This design was run with a modified .lib file in place of the original IHP SG13G2 PDK's. Gate delays, capacitances and power were changed (see the excerpt below), so these are not the results of the original IHP SG13G2. The PDK's .lef, .gds and wire RC files are unchanged.

==> config.mk <==
export PLATFORM = ihp-sg13g2
export DESIGN_NAME = parallel_out_bank
export DESIGN_NICKNAME = d
export VERILOG_FILES = /design/src/rtl/parallel_out_pkg.sv /design/src/rtl/parallel_out_chan.sv /design/src/rtl/parallel_out_bank.sv
export SDC_FILE = /design/constraint.sdc
export NUM_CORES = 1
export LEC_CHECK = 0
export BUFFER_PORTS_ARGS = -buffer_cell sg13g2_buf_4
export CAP_MARGIN = 20
export CORE_AREA = 25 25 172 175
export CTS_BUF_LIST = sg13g2_buf_8 sg13g2_buf_16
export DETAILED_ROUTE_END_ITERATION = 12
export DIE_AREA = 0 0 197 200
export LIB_FILES = /design/modified/sg13g2_stdcell_typ_1p20V_25C.lib
export PLACE_DENSITY = 0.6
export SYNTH_ARGS = -nofsm -noshare
export SYNTH_HDL_FRONTEND = slang
export SYNTH_SLANG_ARGS = --single-unit
export TNS_END_PERCENT = 10
==> constraint.sdc <==
create_clock -name clk -period 1.3 [get_ports clk]
set_clock_uncertainty 0.1 [all_clocks]
set_input_delay 0.26 -clock clk [delete_from_list [all_inputs] [get_ports clk]]
set_output_delay 0.26 -clock clk [all_outputs]
set_load 0.005 [all_outputs]
==> src/rtl/parallel_out_pkg.sv <==
// Shared types and constants for the memory-mapped parallel output bank.
package parallel_out_pkg;

  typedef enum logic [1:0] {
    IDLE = 2'd0,
    SEND = 2'd1,
    GAP  = 2'd2
  } chan_state_t;

  localparam logic [7:0] DEF_BASE_ADDR = 8'hFC;
  localparam logic [7:0] DEF_CTRL_ADDR = 8'hFB;

  localparam logic MODE_LATCH  = 1'b0;
  localparam logic MODE_HSHAKE = 1'b1;

endpackage

==> src/rtl/parallel_out_chan.sv <==
// One output channel: latch mode with a one-cycle strobe, or a strobe/ack
// handshake with a one-entry pending buffer and a sticky overflow flag.
module parallel_out_chan
  import parallel_out_pkg::*;
#(
  parameter int DATA_W = 8
) (
  input  logic              clk,
  input  logic              rst_n,
  input  logic              mode_i,
  input  logic              wr_i,
  input  logic [DATA_W-1:0] wr_data_i,
  input  logic              ack_i,
  input  logic              clr_ovf_i,
  output logic [DATA_W-1:0] data_o,
  output logic              strobe_o,
  output logic              ovf_o,
  output chan_state_t       state_o
);

  chan_state_t       state_q, state_d;
  logic [DATA_W-1:0] data_q, data_d;
  logic [DATA_W-1:0] pend_q, pend_d;
  logic              pend_vld_q, pend_vld_d;
  logic              ovf_q, ovf_d;
  logic              strobe_q, strobe_d;
  logic              hshake;
  logic              drain;

  // A busy channel keeps handshaking until idle; only then does a new mode apply.
  assign hshake = (state_q != IDLE) || (mode_i == MODE_HSHAKE);
  assign drain  = (state_q == SEND) && ack_i;

  always_comb begin
    state_d    = state_q;
    data_d     = data_q;
    pend_d     = pend_q;
    pend_vld_d = pend_vld_q;
    ovf_d      = ovf_q;
    strobe_d   = 1'b0;

    if (!hshake) begin
      if (wr_i) begin
        data_d   = wr_data_i;
        strobe_d = 1'b1;
      end
    end else begin
      case (state_q)
        IDLE: begin
          if (wr_i) begin
            data_d  = wr_data_i;
            state_d = SEND;
          end
        end
        SEND, GAP: begin
          if (state_q == GAP) begin
            state_d = SEND;
          end else if (drain) begin
            state_d = (pend_vld_q || wr_i) ? GAP : IDLE;
          end

          if (drain) begin
            // Pending drains to the output; a same-edge write refills pending.
            if (pend_vld_q) begin
              data_d = pend_q;
              if (wr_i) begin
                pend_d = wr_data_i;
              end else begin
                pend_vld_d = 1'b0;
              end
            end else if (wr_i) begin
              data_d = wr_data_i;
            end
          end else if (wr_i) begin
            if (pend_vld_q) begin
              ovf_d = 1'b1;
            end else begin
              pend_d     = wr_data_i;
              pend_vld_d = 1'b1;
            end
          end
        end
        default: state_d = IDLE;
      endcase
      strobe_d = (state_d == SEND);
    end

    if (clr_ovf_i) begin
      ovf_d = 1'b0;
    end
  end

  always_ff @(posedge clk or negedge rst_n) begin
    if (!rst_n) begin
      state_q    <= IDLE;
      data_q     <= '0;
      pend_q     <= '0;
      pend_vld_q <= 1'b0;
      ovf_q      <= 1'b0;
      strobe_q   <= 1'b0;
    end else begin
      state_q    <= state_d;
      data_q     <= data_d;
      pend_q     <= pend_d;
      pend_vld_q <= pend_vld_d;
      ovf_q      <= ovf_d;
      strobe_q   <= strobe_d;
    end
  end

  assign data_o   = data_q;
  assign strobe_o = strobe_q;
  assign ovf_o    = ovf_q;
  assign state_o  = state_q;

endmodule

==> src/rtl/parallel_out_bank.sv <==
// Bus-write decode, mode/control register and output packing for NUM_CH
// independent parallel output channels.
module parallel_out_bank
  import parallel_out_pkg::*;
#(
  parameter int              DATA_W    = 8,
  parameter int              ADDR_W    = 8,
  parameter int              NUM_CH    = 4,
  parameter logic [ADDR_W-1:0] BASE_ADDR = DEF_BASE_ADDR,
  parameter logic [ADDR_W-1:0] CTRL_ADDR = DEF_CTRL_ADDR
) (
  input  logic                     clk,
  input  logic                     rst,
  input  logic                     EN,
  input  logic [ADDR_W-1:0]        Address,
  input  logic [DATA_W-1:0]        RegData,
  input  logic [NUM_CH-1:0]        Ack,
  output logic [NUM_CH*DATA_W-1:0] DataOut,
  output logic [NUM_CH-1:0]        Strobe,
  output logic [NUM_CH-1:0]        Busy,
  output logic [NUM_CH-1:0]        Overflow
);

  localparam longint BASE_I = longint'(BASE_ADDR);
  localparam longint CTRL_I = longint'(CTRL_ADDR);
  localparam longint SPACE  = longint'(1) << ADDR_W;

  if (NUM_CH < 1 || NUM_CH > DATA_W) begin : g_bad_num_ch
    $error("parallel_out_bank: NUM_CH must be in 1..DATA_W");
  end
  if (BASE_I + NUM_CH > SPACE) begin : g_bad_base
    $error("parallel_out_bank: channel range exceeds address space");
  end
  if (CTRL_I >= BASE_I && CTRL_I < BASE_I + NUM_CH) begin : g_bad_ctrl
    $error("parallel_out_bank: CTRL_ADDR overlaps channel range");
  end

  logic [NUM_CH-1:0] mode_q;
  logic              ctrl_wr;
  logic [NUM_CH-1:0] chan_wr;
  chan_state_t       chan_state [NUM_CH];

  assign ctrl_wr = EN && (Address == CTRL_ADDR);

  always_ff @(posedge clk or negedge rst) begin
    if (!rst) begin
      mode_q <= '0;
    end else if (ctrl_wr) begin
      mode_q <= RegData[NUM_CH-1:0];
    end
  end

  if (NUM_CH < DATA_W) begin : g_unused_data
    logic unused_regdata;
    assign unused_regdata = ^RegData[DATA_W-1:NUM_CH];
  end

  for (genvar i = 0; i < NUM_CH; i++) begin : g_chan
    assign chan_wr[i] = EN && (Address == ADDR_W'(BASE_I + i));

    parallel_out_chan #(
      .DATA_W (DATA_W)
    ) u_chan (
      .clk       (clk),
      .rst_n     (rst),
      .mode_i    (mode_q[i]),
      .wr_i      (chan_wr[i]),
      .wr_data_i (RegData),
      .ack_i     (Ack[i]),
      .clr_ovf_i (ctrl_wr),
      .data_o    (DataOut[i*DATA_W +: DATA_W]),
      .strobe_o  (Strobe[i]),
      .ovf_o     (Overflow[i]),
      .state_o   (chan_state[i])
    );

    assign Busy[i] = (chan_state[i] != IDLE);
  end

endmodule

==> ihp-sg13g2_excerpts/config.mk <==
# Some lines of ihp-sg13g2/config.mk
# A value set with ?= is a default, which the design's own settings replace.
export DONT_USE_CELLS += \
sg13g2_lgcp_1 \
sg13g2_sighold \
sg13g2_slgcp_1 \
sg13g2_dfrbp_2
export MIN_ROUTING_LAYER    ?= Metal2
export MAX_ROUTING_LAYER    ?= Metal5
==> ihp-sg13g2_excerpts/tech.lef <==
# Some lines of ihp-sg13g2/lef/sg13g2_tech.lef
LAYER Metal2
  TYPE ROUTING ;
  DIRECTION VERTICAL ;
  PITCH 0.48 ;
  WIDTH 0.20 ;
END Metal2
LAYER Metal3
  TYPE ROUTING ;
  DIRECTION HORIZONTAL ;
  PITCH 0.42 ;
  WIDTH 0.20 ;
END Metal3
LAYER Metal4
  TYPE ROUTING ;
  DIRECTION VERTICAL ;
  PITCH 0.48 ;
  WIDTH 0.20 ;
END Metal4
LAYER Metal5
  TYPE ROUTING ;
  DIRECTION HORIZONTAL ;
  PITCH 0.42 ;
  WIDTH 0.20 ;
END Metal5
# Some lines of ihp-sg13g2/lef/sg13g2_stdcell.lef
SITE CoreSite
  CLASS CORE ;
  SIZE 0.48 BY 3.78 ;
END CoreSite
==> ihp-sg13g2_excerpts/setRC.tcl <==
# Some lines of ihp-sg13g2/setRC.tcl
# Resistance in kohm and capacitance in pF, per um of wire. Final timing uses extracted values instead.
set_layer_rc -layer Metal2 -resistance 2.53519E-03 -capacitance 1.69121E-04
set_layer_rc -layer Metal3 -resistance 1.54329E-03 -capacitance 1.82832E-04
set_layer_rc -layer Metal4 -resistance 6.31424E-04 -capacitance 1.66454E-04
set_layer_rc -layer Metal5 -resistance 6.84051E-04 -capacitance 8.57431E-05
set_wire_rc -signal -resistance 2.07259E-03 -capacitance 1.73072E-04
set_wire_rc -clock -resistance 2.48603E-03 -capacitance 1.44812E-04
==> ihp-sg13g2_excerpts/modified/cells.lib <==
/* modified .lib (not the original values) */
/* An excerpt, not the whole library; the values are the modified ones that the flow read. Cells:
   for some kinds of gate, the type with the most instances after synthesis of run 1. It also covers
   part of the worst setup path after synthesis of run 1. Some of that path's arcs have their delay
   table, with only the index points near the path's slews and loads. Of an arc's conditions, only
   those that set its delay on the path are kept. Further tables are examples, with their first few
   index points only. Other cells, attributes and tables are omitted. */
/* /design/modified/sg13g2_stdcell_typ_1p20V_25C.lib (modified) */
library (sg13g2_stdcell_typ_1p20V_25C) {
  delay_model : table_lookup;
  capacitive_load_unit (1,pf);
  leakage_power_unit : "1pW";
  time_unit : "1ns";
  voltage_unit : "1V";
  input_threshold_pct_fall : 50;
  input_threshold_pct_rise : 50;
  nom_voltage : 1.2;
  output_threshold_pct_fall : 50;
  output_threshold_pct_rise : 50;
  slew_lower_threshold_pct_fall : 20;
  slew_lower_threshold_pct_rise : 20;
  slew_upper_threshold_pct_fall : 80;
  slew_upper_threshold_pct_rise : 80;
  power_lut_template (POWER_7x7ds1) {
    variable_1 : input_transition_time;
    variable_2 : total_output_net_capacitance;
  }
  lu_table_template (TIMING_DELAY_7x7ds1) {
    variable_1 : input_net_transition;
    variable_2 : total_output_net_capacitance;
  }
  power_lut_template (passive_POWER_7x1ds1) {
    variable_1 : input_transition_time;
  }
  cell (sg13g2_a221oi_1) {
    area : 14.5152;
    cell_leakage_power : 187.849;
    pin (Y) {
      direction : "output";
      function : "!((A1*A2)+(B1*B2)+C1)";
      timing () {
        related_pin : "A1";
        timing_sense : negative_unate;
        timing_type : combinational;
        cell_rise (TIMING_DELAY_7x7ds1) {
          index_1 ("0.0186, 0.0966");
          index_2 ("0.001, 0.0234");
          values ( \
            "0.0651419, 0.187483", \
            "0.0824336, 0.206058" \
          );
        }
      }
      internal_power () {
        related_pin : "C1";
        rise_power (POWER_7x7ds1) {
          index_1 ("0.0186, 0.0966");
          index_2 ("0.001, 0.0234, 0.039");
          values ( \
            "0.00493229, 0.00534583, 0.00534721", \
            "0.00474266, 0.00502954, 0.00507532" \
          );
        }
      }
    }
    pin (A1) {
      direction : "input";
      capacitance : 0.00382685;
    }
    pin (A2) {
      direction : "input";
      capacitance : 0.00387319;
    }
    pin (B1) {
      direction : "input";
      capacitance : 0.00377264;
    }
    pin (B2) {
      direction : "input";
      capacitance : 0.00389656;
    }
    pin (C1) {
      direction : "input";
      capacitance : 0.00368411;
    }
  }
  cell (sg13g2_and2_1) {
    area : 9.072;
    cell_leakage_power : 260.083;
    pin (X) {
      direction : "output";
      function : "(A*B)";
      timing () {
        related_pin : "A";
        timing_sense : positive_unate;
        timing_type : combinational;
        cell_rise (TIMING_DELAY_7x7ds1) {
          index_1 ("0.0186, 0.0966");
          index_2 ("0.001, 0.0234");
          values ( \
            "0.0424304, 0.0864525", \
            "0.0630318, 0.107677" \
          );
        }
      }
    }
    pin (A) {
      direction : "input";
      capacitance : 0.00294937;
    }
    pin (B) {
      direction : "input";
      capacitance : 0.0029419;
    }
  }
  cell (sg13g2_buf_1) {
    area : 7.2576;
    cell_leakage_power : 154.444;
    pin (X) {
      direction : "output";
      function : "A";
    }
    pin (A) {
      direction : "input";
      capacitance : 0.0028066;
    }
  }
  cell (sg13g2_buf_2) {
    area : 9.072;
    pin (X) {
      direction : "output";
      function : "A";
      timing () {
        related_pin : "A";
        timing_sense : positive_unate;
        timing_type : combinational;
        cell_fall (TIMING_DELAY_7x7ds1) {
          index_1 ("0.0186, 0.0966, 0.174");
          index_2 ("0.001, 0.0468, 0.078");
          values ( \
            "0.039681, 0.0796692, 0.102509", \
            "0.0632637, 0.104097, 0.126992", \
            "0.0787683, 0.12084, 0.143834" \
          );
        }
      }
    }
    pin (A) {
      direction : "input";
      capacitance : 0.00324788;
    }
  }
  cell (sg13g2_buf_4) {
    area : 14.5152;
    pin (X) {
      direction : "output";
      function : "A";
      timing () {
        related_pin : "A";
        timing_sense : positive_unate;
        timing_type : combinational;
        cell_rise (TIMING_DELAY_7x7ds1) {
          index_1 ("0.0186, 0.0966");
          index_2 ("0.001, 0.0936");
          values ( \
            "0.0460608, 0.0952068", \
            "0.0731653, 0.12308" \
          );
        }
      }
    }
    pin (A) {
      direction : "input";
      capacitance : 0.00459067;
    }
  }
  cell (sg13g2_dfrbpq_1) {
    area : 48.9888;
    cell_leakage_power : 1174.19;
    pin (Q) {
      direction : "output";
      function : "IQ";
      timing () {
        related_pin : "CLK";
        timing_sense : non_unate;
        timing_type : rising_edge;
        cell_rise (TIMING_DELAY_7x7ds1) {
          index_1 ("0.0186, 0.0966, 0.174");
          index_2 ("0.001, 0.0234, 0.039");
          values ( \
            "0.078156, 0.110778, 0.132436", \
            "0.0969415, 0.129851, 0.151567", \
            "0.109776, 0.142625, 0.164335" \
          );
        }
      }
    }
    pin (CLK) {
      direction : "input";
      capacitance : 0.0034898;
      internal_power () {
        rise_power (passive_POWER_7x1ds1) {
          index_1 ("0.0186, 0.0966");
          values ( \
            "0.0121515, 0.0117266" \
          );
        }
      }
    }
    pin (D) {
      direction : "input";
      capacitance : 0.00178872;
    }
    pin (RESET_B) {
      direction : "input";
      capacitance : 0.00640919;
    }
    ff (IQ,IQN) {
      clear : "RESET_B'";
      clocked_on : "CLK";
      next_state : "D";
    }
  }
  cell (sg13g2_inv_1) {
    area : 5.4432;
    cell_leakage_power : 137.347;
    pin (Y) {
      direction : "output";
      function : "!(A)";
      timing () {
        related_pin : "A";
        timing_sense : negative_unate;
        timing_type : combinational;
        cell_rise (TIMING_DELAY_7x7ds1) {
          index_1 ("0.0186, 0.0966, 0.174");
          index_2 ("0.001, 0.0234, 0.039");
          values ( \
            "0.0197421, 0.081501, 0.123012", \
            "0.0382401, 0.122284, 0.165448", \
            "0.0474809, 0.154589, 0.202788" \
          );
        }
      }
    }
    pin (A) {
      direction : "input";
      capacitance : 0.00372769;
    }
  }
  cell (sg13g2_mux2_1) {
    area : 18.144;
    cell_leakage_power : 566.58;
    pin (X) {
      direction : "output";
      function : "(!S*A0)+(S*A1)";
      timing () {
        related_pin : "S";
        timing_sense : negative_unate;
        timing_type : combinational;
        when : "(A0 * !A1)";
        cell_fall (TIMING_DELAY_7x7ds1) {
          index_1 ("0.0186, 0.0966, 0.174");
          index_2 ("0.001, 0.0234, 0.039");
          values ( \
            "0.110886, 0.163747, 0.192649", \
            "0.137594, 0.190398, 0.219397", \
            "0.154613, 0.207322, 0.236441" \
          );
        }
      }
      internal_power () {
        related_pin : "S";
        rise_power (POWER_7x7ds1) {
          index_1 ("0.0186, 0.0966");
          index_2 ("0.001, 0.0234, 0.039");
          values ( \
            "0.00735218, 0.00766047, 0.00768274", \
            "0.0072782, 0.00757085, 0.00761816" \
          );
        }
      }
    }
    pin (A0) {
      direction : "input";
      capacitance : 0.00358691;
    }
    pin (A1) {
      direction : "input";
      capacitance : 0.00372115;
    }
    pin (S) {
      direction : "input";
      capacitance : 0.0065149;
    }
  }
  cell (sg13g2_nand2b_1) {
    area : 9.072;
    cell_leakage_power : 264.953;
    pin (Y) {
      direction : "output";
      function : "!(!A_N*B)";
    }
    pin (A_N) {
      direction : "input";
      capacitance : 0.0027803;
    }
    pin (B) {
      direction : "input";
      capacitance : 0.00375146;
    }
  }
  cell (sg13g2_nand4_1) {
    area : 10.8864;
    pin (Y) {
      direction : "output";
      function : "!(A*B*C*D)";
      timing () {
        related_pin : "D";
        timing_sense : negative_unate;
        timing_type : combinational;
        cell_fall (TIMING_DELAY_7x7ds1) {
          index_1 ("0.0186, 0.0966");
          index_2 ("0.001, 0.0234");
          values ( \
            "0.0779789, 0.245237", \
            "0.102266, 0.272586" \
          );
        }
      }
    }
    pin (A) {
      direction : "input";
      capacitance : 0.00356008;
    }
    pin (B) {
      direction : "input";
      capacitance : 0.00373282;
    }
    pin (C) {
      direction : "input";
      capacitance : 0.00375605;
    }
    pin (D) {
      direction : "input";
      capacitance : 0.00371918;
    }
  }
  cell (sg13g2_nor2_1) {
    area : 7.2576;
    cell_leakage_power : 126.044;
    pin (Y) {
      direction : "output";
      function : "!(A+B)";
    }
    pin (A) {
      direction : "input";
      capacitance : 0.00337515;
    }
    pin (B) {
      direction : "input";
      capacitance : 0.00324016;
    }
  }
  cell (sg13g2_nor2b_1) {
    area : 9.072;
    pin (Y) {
      direction : "output";
      function : "!(A+!B_N)";
      timing () {
        related_pin : "B_N";
        timing_sense : positive_unate;
        timing_type : combinational;
        cell_rise (TIMING_DELAY_7x7ds1) {
          index_1 ("0.174, 0.3294");
          index_2 ("0.001, 0.0234, 0.039");
          values ( \
            "0.0787332, 0.16041, 0.216234", \
            "0.0977492, 0.17992, 0.235873" \
          );
        }
      }
    }
    pin (A) {
      direction : "input";
      capacitance : 0.00324506;
    }
    pin (B_N) {
      direction : "input";
      capacitance : 0.00251518;
    }
  }
  cell (sg13g2_nor4_2) {
    area : 21.7728;
    pin (Y) {
      direction : "output";
      function : "!(A+B+C+D)";
      timing () {
        related_pin : "D";
        timing_sense : negative_unate;
        timing_type : combinational;
        cell_rise (TIMING_DELAY_7x7ds1) {
          index_1 ("0.0186, 0.0966, 0.174");
          index_2 ("0.001, 0.0468, 0.078");
          values ( \
            "0.0386049, 0.210747, 0.325267", \
            "0.0536531, 0.226629, 0.341593", \
            "0.0647342, 0.243558, 0.35841" \
          );
        }
      }
    }
    pin (A) {
      direction : "input";
      capacitance : 0.00639236;
    }
    pin (B) {
      direction : "input";
      capacitance : 0.00634605;
    }
    pin (C) {
      direction : "input";
      capacitance : 0.00629599;
    }
    pin (D) {
      direction : "input";
      capacitance : 0.00614271;
    }
  }
  cell (sg13g2_o21ai_1) {
    area : 9.072;
    cell_leakage_power : 225.419;
    pin (Y) {
      direction : "output";
      function : "!((A1+A2)*B1)";
      timing () {
        related_pin : "A1";
        timing_sense : negative_unate;
        timing_type : combinational;
        cell_rise (TIMING_DELAY_7x7ds1) {
          index_1 ("0.0186, 0.0966");
          index_2 ("0.001, 0.0234");
          values ( \
            "0.0568153, 0.190083", \
            "0.0810461, 0.217627" \
          );
        }
      }
    }
    pin (A1) {
      direction : "input";
      capacitance : 0.00380985;
    }
    pin (A2) {
      direction : "input";
      capacitance : 0.00377488;
    }
    pin (B1) {
      direction : "input";
      capacitance : 0.00362688;
    }
  }
  cell (sg13g2_or2_1) {
    area : 9.072;
    cell_leakage_power : 258.514;
    pin (X) {
      direction : "output";
      function : "(A+B)";
      timing () {
        related_pin : "A";
        timing_sense : positive_unate;
        timing_type : combinational;
        cell_rise (TIMING_DELAY_7x7ds1) {
          index_1 ("0.0186, 0.0966, 0.174");
          index_2 ("0.001, 0.0234");
          values ( \
            "0.0535484, 0.116224", \
            "0.0888539, 0.152027", \
            "0.111622, 0.175621" \
          );
        }
      }
    }
    pin (A) {
      direction : "input";
      capacitance : 0.00306125;
    }
    pin (B) {
      direction : "input";
      capacitance : 0.00284843;
    }
  }
  cell (sg13g2_xnor2_1) {
    area : 14.5152;
    cell_leakage_power : 323.313;
    pin (Y) {
      direction : "output";
      function : "!(A^B)";
      timing () {
        related_pin : "A";
        timing_sense : non_unate;
        timing_type : combinational;
        cell_rise (TIMING_DELAY_7x7ds1) {
          index_1 ("0.0186, 0.0966");
          index_2 ("0.001, 0.0234");
          values ( \
            "0.0288299, 0.0987999", \
            "0.043427, 0.115849" \
          );
        }
      }
    }
    pin (A) {
      direction : "input";
      capacitance : 0.00618397;
    }
    pin (B) {
      direction : "input";
      capacitance : 0.00559714;
    }
  }
}
# results with the modified .lib
* Cells and area after synthesis of run 1, for the excerpt's cell types
** Instances and area
- dfrbpq_1 :: count 88, area 4311.0 µm²
- nor2_1 :: count 54, area 391.9 µm²
- inv_1 :: count 48, area 261.3 µm²
- mux2_1 :: count 37, area 671.3 µm²
- a221oi_1 :: count 33, area 479.0 µm²
- buf_1 :: count 19, area 137.9 µm²
- nor2b_1 :: count 13, area 117.9 µm²
- and2_1 :: count 9, area 81.6 µm²
- nand2b_1 :: count 8, area 72.6 µm²
- xnor2_1 :: count 4, area 58.1 µm²
- o21ai_1 :: count 4, area 36.3 µm²
- nor4_2 :: count 3, area 65.3 µm²
- buf_4 :: count 3, area 43.5 µm²
- nand4_1 :: count 2, area 21.8 µm²
- buf_2 :: count 2, area 18.1 µm²
- or2_1 :: count 2, area 18.1 µm²
- types not in the excerpt (13) :: count 59, area 598.5 µm²
- all cells :: count 388, area 7384.3 µm²

* Slew, load and delay along the worst setup path after synthesis of run 1
No wires, ideal clock.
** Launch
- Path type :: input-to-reg
- Arrival at the input port :: 0.2600 ns
** Arc by arc
- nand4_1 :: arc D -> Y, edge in and out rise -> fall, input transition 0.0000 ns, load 0.0032 pF, arc delay 0.0885 ns, output arrival 0.3485 ns
- buf_2 :: arc A -> X, edge in and out fall -> fall, input transition 0.0687 ns, load 0.0310 pF, arc delay 0.0814 ns, output arrival 0.4298 ns
- nor4_2 :: arc D -> Y, edge in and out fall -> rise, input transition 0.0390 ns, load 0.0272 pF, arc delay 0.1412 ns, output arrival 0.5710 ns
- nor2b_1 :: arc B_N -> Y, edge in and out rise -> rise, input transition 0.1780 ns, load 0.0048 pF, arc delay 0.0930 ns, output arrival 0.6641 ns
- buf_4 :: arc A -> X, edge in and out rise -> rise, input transition 0.0374 ns, load 0.0526 pF, arc delay 0.0801 ns, output arrival 0.7441 ns
- mux2_1 :: arc S -> X, edge in and out rise -> fall, input transition 0.0445 ns, load 0.0018 pF, arc delay 0.1217 ns, output arrival 0.8658 ns
** At the end point
- Arrival :: 0.8658 ns
- Required time :: 1.1402 ns
- Setup slack :: 0.2744 ns

# results with the modified .lib
==> impl_metrics.py, run 1 <==
metrics = {
    "die": {
        "core_area_um2": 21600,
        "initial_utilization": 0.342,
        "placementRows": 39,
        "die_h_um": 200,
        "die_width_um": 197,
        "design.die.area_um2": 39400,
        "ios": 67,
        "taps": 0,
    },
    "logic_synthesis": {
        "yosysMostFrequentCell": "dfrbpq_1",
        "netlist-cell-type-count": 29,
        "ys_seq_area_frac": 0.584,
        "synth_ff_type": "dfrbpq_1",
        "synthesis.area_um2": 7380,
        "netlist.area_leader.share": 0.584,
        "ys_warn_count": 1,
        "syn-num-nets": 411,
        "synthCells": 388,
        "synth_area_leaders": "dfrbpq_1, mux2_1, a221oi_1",
        "ys_top_cells_by_count": "dfrbpq_1, nor2_1, inv_1",
        "avgSynthCellArea_um2": 19.0,
        "yosysTopAreaCell": "dfrbpq_1",
        "synth-seq-cells": 88,
    },
    "routing": {
        "vias_per_cell": 6.15,
        "avgRoutedWirePerCell_um": 29.7,
        "drcViolationCount": 0,
        "metal2_length_um": 7500,
        "wl_um": 14500,
        "drtPass1Iterations": 4,
        "ant_nets": 0,
        "metal4_length_um": 186,
        "dr_wl_metal3_um": 6780,
        "drtIter0Drc": 159,
        "vias": 2993,
    },
    "finish": {
        "final_nets": 504,
        "drive_above_1_share": 0.195,
        "num-fill-cells": 1303,
        "multi_input_area_um2": 2590,
        "n_antenna_cell": 0,
        "area_growth_pct": 24.1,
        "ff_latch_area_um2": 4310,
        "design_area_um2": 9160,
    },
    "clock_network": {
        "clk_path_buf_depth": 2,
        "cts_resized": 0,
        "clock_latency_ps": 210,
        "ctsRootBufferMaster": "buf_8",
        "cts-hold-fix-buffers": 0,
        "cts_tree": "done",
        "path_clk_slew_ps": 20,
        "cts.sinks": 88,
        "htreeDepth": 4,
        "cts_setup_buffers": 0,
        "numCtsBuffers": 17,
    },
    "job": {
        "cap_violations": 0,
    },
    "critical_path": {
        "worstRegToRegCells": 4,
        "start_kind": "input pin",
        "timing.rr.end": "g_chan[3].u_chan.data_o[0]",
        "r2r_start": "g_chan[3].u_chan.state_o[0]",
        "cp-end-kind": "register",
        "arrival_ps": 1060,
        "path_class": "input pin to register",
        "required_ps": 1340,
        "rrSetupSlack_ps": 480,
        "path_max_fanout": 8,
    },
    "timing": {
        "drv_fanout": 1,
        "maxSlewHeadroom": 0.867,
        "worst_pin_slew_ps": 335,
        "final.min_clock_period_ps": 1020,
        "rsz0062_at_grt": "no",
        "fmax_mhz": 980,
        "holdWs_ps": 57.7,
        "setup_violations": 0,
        "slew_viol_final": 0,
        "tns_ps": 0,
        "min_period_over_period": 0.785,
        "finalHoldViolCount": 0,
    },
    "place": {
        "portBuffers": 66,
        "placed_area_um2": 8370,
        "dp_hpwl_um": 11400,
        "gp_congestion": 0.536,
    },
    "worst_hold_path": {
        "hold_path_class": "register to register",
        "holdPathEnd": "g_chan[1].u_chan.data_o[5]",
        "worstHoldPathCells": 2,
        "worstHoldStart": "g_chan[1].u_chan.pend_q[5]",
    },
    "grt": {
        "grt_max_degree": 17,
        "grt_pass1_vias": 3292,
        "grt_pass1_wl_um": 22400,
        "antenna_found_initial": 0,
        "overflow": 0,
        "track_usage": 0.0511,
    },
    "power": {
        "p_per_area_nw_per_um2": 755,
        "p_leak_uw": 1.51,
        "ir_worst_vdd_v": 0.0112,
    },
    "run_status": {
        "violations": "max-fanout violations",
        "outcome": "finished with violations",
    },
}
how the worst max path moves through the flow:
stage	start	end	slack [ps]	cells past startpoint
after floorplan	Address[7]	g_chan[0].u_chan.pend_q[0]	270	6
after global placement	Address[7]	g_chan[0].u_chan.data_o[4]	110	7
after detailed placement	Address[7]	g_chan[0].u_chan.data_o[5]	90	7
after CTS	Address[7]	g_chan[1].u_chan.data_o[1]	310	6
after global routing	Address[7]	g_chan[1].u_chan.data_o[3]	230	6
final	Address[7]	g_chan[1].u_chan.data_o[7]	280	6
per-stage QoR:
| stage | worst slack (ps) | utilization | total power [uW] | std cells |
|---|---|---|---|---|
| after floorplan | 274 | - | 4140 | 388 |
| after global placement | 107 | 0.388 | 4350 | 462 |
| after detailed placement | 93.8 | 0.388 | 4350 | 462 |
| after CTS | 306 | 0.424 | 6960 | 487 |
| after global routing | 232 | 0.424 | 7090 | 487 |
| final | 279 | 0.424 | 6920 | 487 |
kinds of logic after synthesis:
kind of cell	share of synthesized area
multiplexers	0.0909
AO/OA/AOI/OAI	0.110
flip-flops	0.584
buffers and inverters	0.0656
AND/OR/NAND/NOR	0.142
XOR/XNOR	0.00786
cell usage in the layout, fill, tap and decap left out, types with 5 or more instances in the layout:
cell type  count
a21o_1         6
buf_4         66
nor2_1        54
a221oi_1      33
inv_1         56
a21oi_1       16
dfrbpq_1      88
buf_16        16
nand3_1        8
nor3_1         6
nand2_1        8
nor2b_1       13
nand2b_1       8
and2_1         9
buf_2          5
buf_1         28
mux2_1        37
a22oi_1        7
critical path, stage by stage:
cell and delay, ps:
buf_4 40, nand4_1 140, buf_1 110, nor3_1 170, a22oi_1 210, a221oi_1 120
state kept, by name, summed over array words and instances, names as in the netlist:
register                  flops
g_chan.u_chan.pend_q         32
g_chan.u_chan.strobe_o        4
g_chan.u_chan.data_o         32
mode_q                        4
g_chan.u_chan.pend_vld_q      4
g_chan.u_chan.state_o         8
g_chan.u_chan.ovf_o           4
layer usage:
layer	global-route usage	part of all wire
Metal2	0.124	0.52
Metal3	0.0847	0.47
Metal4	0	0.013
Metal5	0	0.00041
final cells by class:
cell class	instances	area share
sequential	88	0.471
multi-input combinational	227	0.283
timing repair buffer	99	0.132
clock buffer	17	0.0818
inverter	48	0.0285
clock inverter	8	0.00475
power by group:
group          internal (uW)  switching (uW)
logic                    128             140
registers               4020            30.9
clock network           1610             985
total                   5760            1160
(Power assumes the default switching activity.)
==> run 2: changes to the inputs <==
- PLACE_DENSITY: 0.6 -> 0.62
- clock period: 1.3 -> 0.86 ns (I/O delays scaled with it)
# results with the modified .lib
==> impl_metrics.py, run 2 (synthesis results as in run 1) <==
metrics = {
    "run_status": {
        "outcome": "finished with violations",
        "violations": "max-fanout violations",
    },
    "finish": {
        "area_growth_pct": 29.1,
        "n_antenna_cell": 0,
        "final_nets": 525,
        "layout_common_cells": "dfrbpq_1, buf_4, inv_1, nor2_1, mux2_1",
        "final_common_cell": "dfrbpq_1",
        "drive_above_1_share": 0.230,
        "design_area_um2": 9540,
    },
    "clock_network": {
        "numCtsBuffers": 17,
        "cts.sinks": 88,
        "htreeDepth": 4,
        "ctsRootBufferMaster": "buf_8",
        "clk_path_buf_depth": 2,
        "clock_latency_ps": 200,
        "path_clk_slew_ps": 20,
        "cts_tree": "done",
    },
    "routing": {
        "wl_um": 14900,
        "drtPass1Iterations": 4,
        "metal4_length_um": 251,
        "vias": 3043,
        "avgRoutedWirePerCell_um": 29.3,
        "drcViolationCount": 0,
        "drtIter0Drc": 145,
        "ant_nets": 0,
        "metal2_length_um": 7770,
        "vias_per_cell": 5.99,
        "dr_wl_metal3_um": 6880,
    },
    "timing": {
        "worst_slack_ps": 37.0,
        "worst_pin_slew_ps": 172,
        "setup_violations": 0,
        "finalHoldViolCount": 0,
        "fmax_mhz": 1220,
        "holdWs_ps": 11.8,
        "slew_viol_final": 0,
        "min_period_over_period": 0.957,
        "rsz0062_at_grt": "no",
        "drv_fanout": 1,
        "final.min_clock_period_ps": 823,
        "maxSlewHeadroom": 0.931,
        "tns_ps": 0,
    },
    "critical_path": {
        "arrival_ps": 860,
        "cp-end-kind": "register",
        "path_class": "input pin to register",
        "path_max_fanout": 6,
        "start_kind": "input pin",
        "required_ps": 900,
    },
    "power": {
        "power.switching_uw": 1770,
        "ir_worst_vdd_v": 0.0278,
        "switching_share": 0.168,
        "p_per_area_nw_per_um2": 1100,
        "pwr-share-clk": 0.375,
        "p_comb_frac": 0.041,
        "cellInternalPower_uw": 8720,
        "seqPwrFrac": 0.584,
        "p_leak_uw": 1.49,
    },
    "worst_hold_path": {
        "hold_path_class": "input pin to register",
    },
    "die": {
        "design.die.area_um2": 39400,
        "ios": 67,
        "core_area_um2": 21600,
        "taps": 0,
        "placementRows": 39,
        "initial_utilization": 0.342,
        "die_width_um": 197,
        "die_h_um": 200,
    },
    "grt": {
        "grt_pass1_vias": 3295,
        "overflow": 0,
        "grt_max_degree": 17,
        "antenna_found_initial": 0,
        "grt_pass1_wl_um": 23000,
        "track_usage": 0.0523,
    },
    "place": {
        "gp_congestion": 0.523,
        "pre_cts_ws_ps": -154,
        "portBuffers": 66,
        "dp_hpwl_um": 11700,
        "placed_area_um2": 8710,
    },
    "job": {
        "cap_violations": 0,
    },
}
## run 2: metrics by stage
stage | instances | total power (uW) | util
2_1_floorplan | 388 | 6260 | -
3_3_place_gp | 481 | 6590 | 0.403
3_5_place_dp | 481 | 6590 | 0.403
4_1_cts | 508 | 10600 | 0.442
5_1_grt | 508 | 10800 | 0.442
6_report | 508 | 10500 | 0.442
## run 2: cell type report
cell class / instances / area (um^2)
fillers: 1263 / 12000
flip-flops and latches: 88 / 4310
multi-input cells: 227 / 2590
repair buffers: 120 / 1580
clock buffers: 17 / 749
inverters: 48 / 261
clock inverters: 8 / 43.5
## run 2: what timing repair did
action,4_1_cts,5_1_grt
endpoints found under the setup margin,0,1
hold endpoints to repair,4,0
gates resized for setup,0,2
setup buffers,0,0
hold buffers,2,0
## run 2: power groups by stage
| stage | registers, uW | clock network, uW | logic [uW] |
|---|---|---|---|
| 2_1_floorplan | 6150 | 0 | 115 |
| 3_3_place_gp | 6160 | 0 | 425 |
| 3_5_place_dp | 6160 | 0 | 431 |
| 4_1_cts | 6130 | 4000 | 440 |
| 5_1_grt | 6140 | 4160 | 469 |
| 6_report | 6130 | 3930 | 425 |
## run 2: worst paths after layout
path | cells after the start | endpoint | slack (ps) | from
max | 6 | g_chan[2].u_chan.ovf_o | 40 | Ack[2]
min in group asynchronous | 2 | g_chan[3].u_chan.data_o[7] | 240 | rst
max in group asynchronous | 4 | g_chan[0].u_chan.pend_q[1] | 190 | rst
min reg2reg | 2 | g_chan[3].u_chan.data_o[1] | 60 | g_chan[3].u_chan.pend_q[1]
min | 3 | g_chan[1].u_chan.state_o[1] | 10 | Ack[1]
max reg2reg | 4 | g_chan[0].u_chan.data_o[5] | 100 | g_chan[0].u_chan.state_o[1]
## run 2: critical path, cell delays in order
cell	delay, ps
dlygate4sd3_1	240
buf_4	60
nand2b_1	110
o21ai_1	120
nand3_1	100
a21oi_1	50
## run 2: routing by layer
| metal | track usage | up-vias | share of wire |
|---|---|---|---|
| Metal5 | 0 | - | 0 |
| Metal1 | - | 1634 | - |
| Metal2 | 0.128 | 1370 | 0.52 |
| Metal3 | 0.0862 | 39 | 0.46 |
| Metal4 | 0 | 0 | 0.017 |
==> run 3: changes to the inputs <==
- PLACE_DENSITY: 0.62 -> 0.6
- clock period: 0.86 -> 0.9 ns (I/O delays scaled with it)
# results with the modified .lib
==> impl_metrics.py, run 3 (synthesis results as in run 1) <==
metrics = {
    "place": {
        "portBuffers": 66,
        "dp.cells": 487,
        "dp_hpwl_um": 11600,
        "gp_congestion": 0.518,
        "placed_area_um2": 8730,
    },
    "clock_network": {
        "numCtsBuffers": 17,
        "path_clk_slew_ps": 20,
        "clk_path_buf_depth": 2,
        "htreeDepth": 4,
        "ctsRootBufferMaster": "buf_8",
        "cts.sinks": 88,
        "cts_tree": "done",
        "cts_setup_buffers": 0,
        "clock_latency_ps": 210,
    },
    "critical_path": {
        "arrival_ps": 550,
        "path_max_fanout": 8,
        "start_kind": "register",
        "cp-end-kind": "output pin",
        "required_ps": 620,
        "path_class": "register to output pin",
    },
    "timing": {
        "maxSlewHeadroom": 0.932,
        "slew_viol_final": 0,
        "finalHoldViolCount": 0,
        "final.min_clock_period_ps": 833,
        "min_period_over_period": 0.926,
        "setup_violations": 0,
        "drv_fanout": 1,
        "rsz0062_at_grt": "no",
        "worst_pin_slew_ps": 170,
        "fmax_mhz": 1200,
    },
    "power": {
        "p_per_area_nw_per_um2": 1040,
        "p_leak_uw": 1.47,
        "ir_worst_vdd_v": 0.00961,
        "power.total_uw": 10000,
    },
    "routing": {
        "wl_um": 14900,
        "ant_nets": 0,
        "vias": 3091,
        "metal4_length_um": 10,
        "drtPass1Iterations": 4,
        "avgRoutedWirePerCell_um": 28.7,
        "vias_per_cell": 5.96,
        "metal2_length_um": 8160,
        "drcViolationCount": 0,
        "drtIter0Drc": 145,
        "dr_wl_metal3_um": 6720,
    },
    "job": {
        "cap_violations": 0,
    },
    "grt": {
        "antenna_found_initial": 0,
        "grt_pass1_wl_um": 23000,
        "overflow": 0,
        "grt_pass1_vias": 3338,
        "track_usage": 0.0523,
        "grt_max_degree": 17,
    },
    "finish": {
        "area_growth_pct": 30.5,
        "drive_above_1_share": 0.220,
        "multi_input_area_um2": 2590,
        "final_nets": 536,
        "ff_latch_area_um2": 4310,
        "design_area_um2": 9640,
        "n_antenna_cell": 0,
        "layout_common_cells": "dfrbpq_1, buf_4, inv_1, nor2_1, mux2_1",
        "final_common_cell": "dfrbpq_1",
        "num-fill-cells": 1276,
        "finalNonFillerCells": 519,
    },
    "die": {
        "die_width_um": 197,
        "initial_utilization": 0.342,
        "design.die.area_um2": 39400,
        "taps": 0,
        "core_area_um2": 21600,
        "ios": 67,
        "die_h_um": 200,
        "placementRows": 39,
    },
    "run_status": {
        "outcome": "finished with violations",
        "violations": "max-fanout violations",
    },
    "worst_hold_path": {
        "hold_path_class": "input pin to register",
    },
}
run 3: changes by cell type in the layout (fill, tap and decap cells not counted):
| cell | delta |
|---|---|
| dlygate4sd3_1 | +5 |
| inv_1 | -1 |
| nor2_1 | +1 |
| buf_2 | -2 |
| nor2_2 | -1 |
| buf_8 | -1 |
| buf_1 | +9 |
| inv_2 | +1 |
run 3: where the power goes:
group / switching [uW] / total (uW) / internal (uW)
Sequential: 44.9 / 5860 / 5810
Clock: 1440 / 3760 / 2330
Combinational: 211 / 419 / 208
Total: 1690 / 10000 / 8350
run 3: timing repair:
action                                  in CTS  in global routing
hold endpoints to repair                     3                  8
resized for setup                            0                  1
hold buffers                                 2                  5
endpoints found under the setup margin       0                  1
run 3: area by class of cell:
type                       instances  area share
clock inverter                     8     0.00452
clock buffer                      17      0.0777
inverter                          48      0.0273
sequential                        88       0.447
timing repair buffer             131       0.175
multi-input combinational        227       0.269
run 3: through the flow:
stage / setup slack, ps / setup TNS (ps) / hold WS (ps) / util
finish: 66.5 / 0 / 17.4 / 0.447
CTS: 45.4 / 0 / 6.99 / 0.443
global route: 17.4 / 0 / 0.0759 / 0.447
global placement: -118 / -4410 / 58.3 / 0.405
floorplan: -45.6 / -1150 / 52.0 / -
detailed placement: -135 / -5620 / 58.7 / 0.405
run 3: routing by layer:
metal | track usage | share of wire | vias up
Metal5 | 0 | 0 | -
Metal3 | 0.0850 | 0.45 | 4
Metal2 | 0.129 | 0.55 | 1429
Metal4 | 0 | 0.00067 | 0
Metal1 | - | - | 1658
run 3: critical path, stage by stage, from the launching register on:
cell	delay, ps
dfrbpq_1	80
buf_1	90
nor2_1	90
inv_1	50
buf_4	50
run 3: path summary, 6_finish.rpt:
check | from | cells past startpoint | end | slack, ps
setup / recovery | g_chan[2].u_chan.state_o[1] | 4 | Busy[2] | 70
hold / removal | Ack[2] | 3 | g_chan[2].u_chan.state_o[1] | 20
setup reg to reg | g_chan[0].u_chan.state_o[1] | 4 | g_chan[0].u_chan.data_o[5] | 170
hold reg to reg | g_chan[3].u_chan.pend_q[5] | 2 | g_chan[3].u_chan.data_o[5] | 60
max in group asynchronous | rst | 4 | g_chan[0].u_chan.pend_q[4] | 220
min in group asynchronous | rst | 2 | g_chan[3].u_chan.pend_q[5] | 240
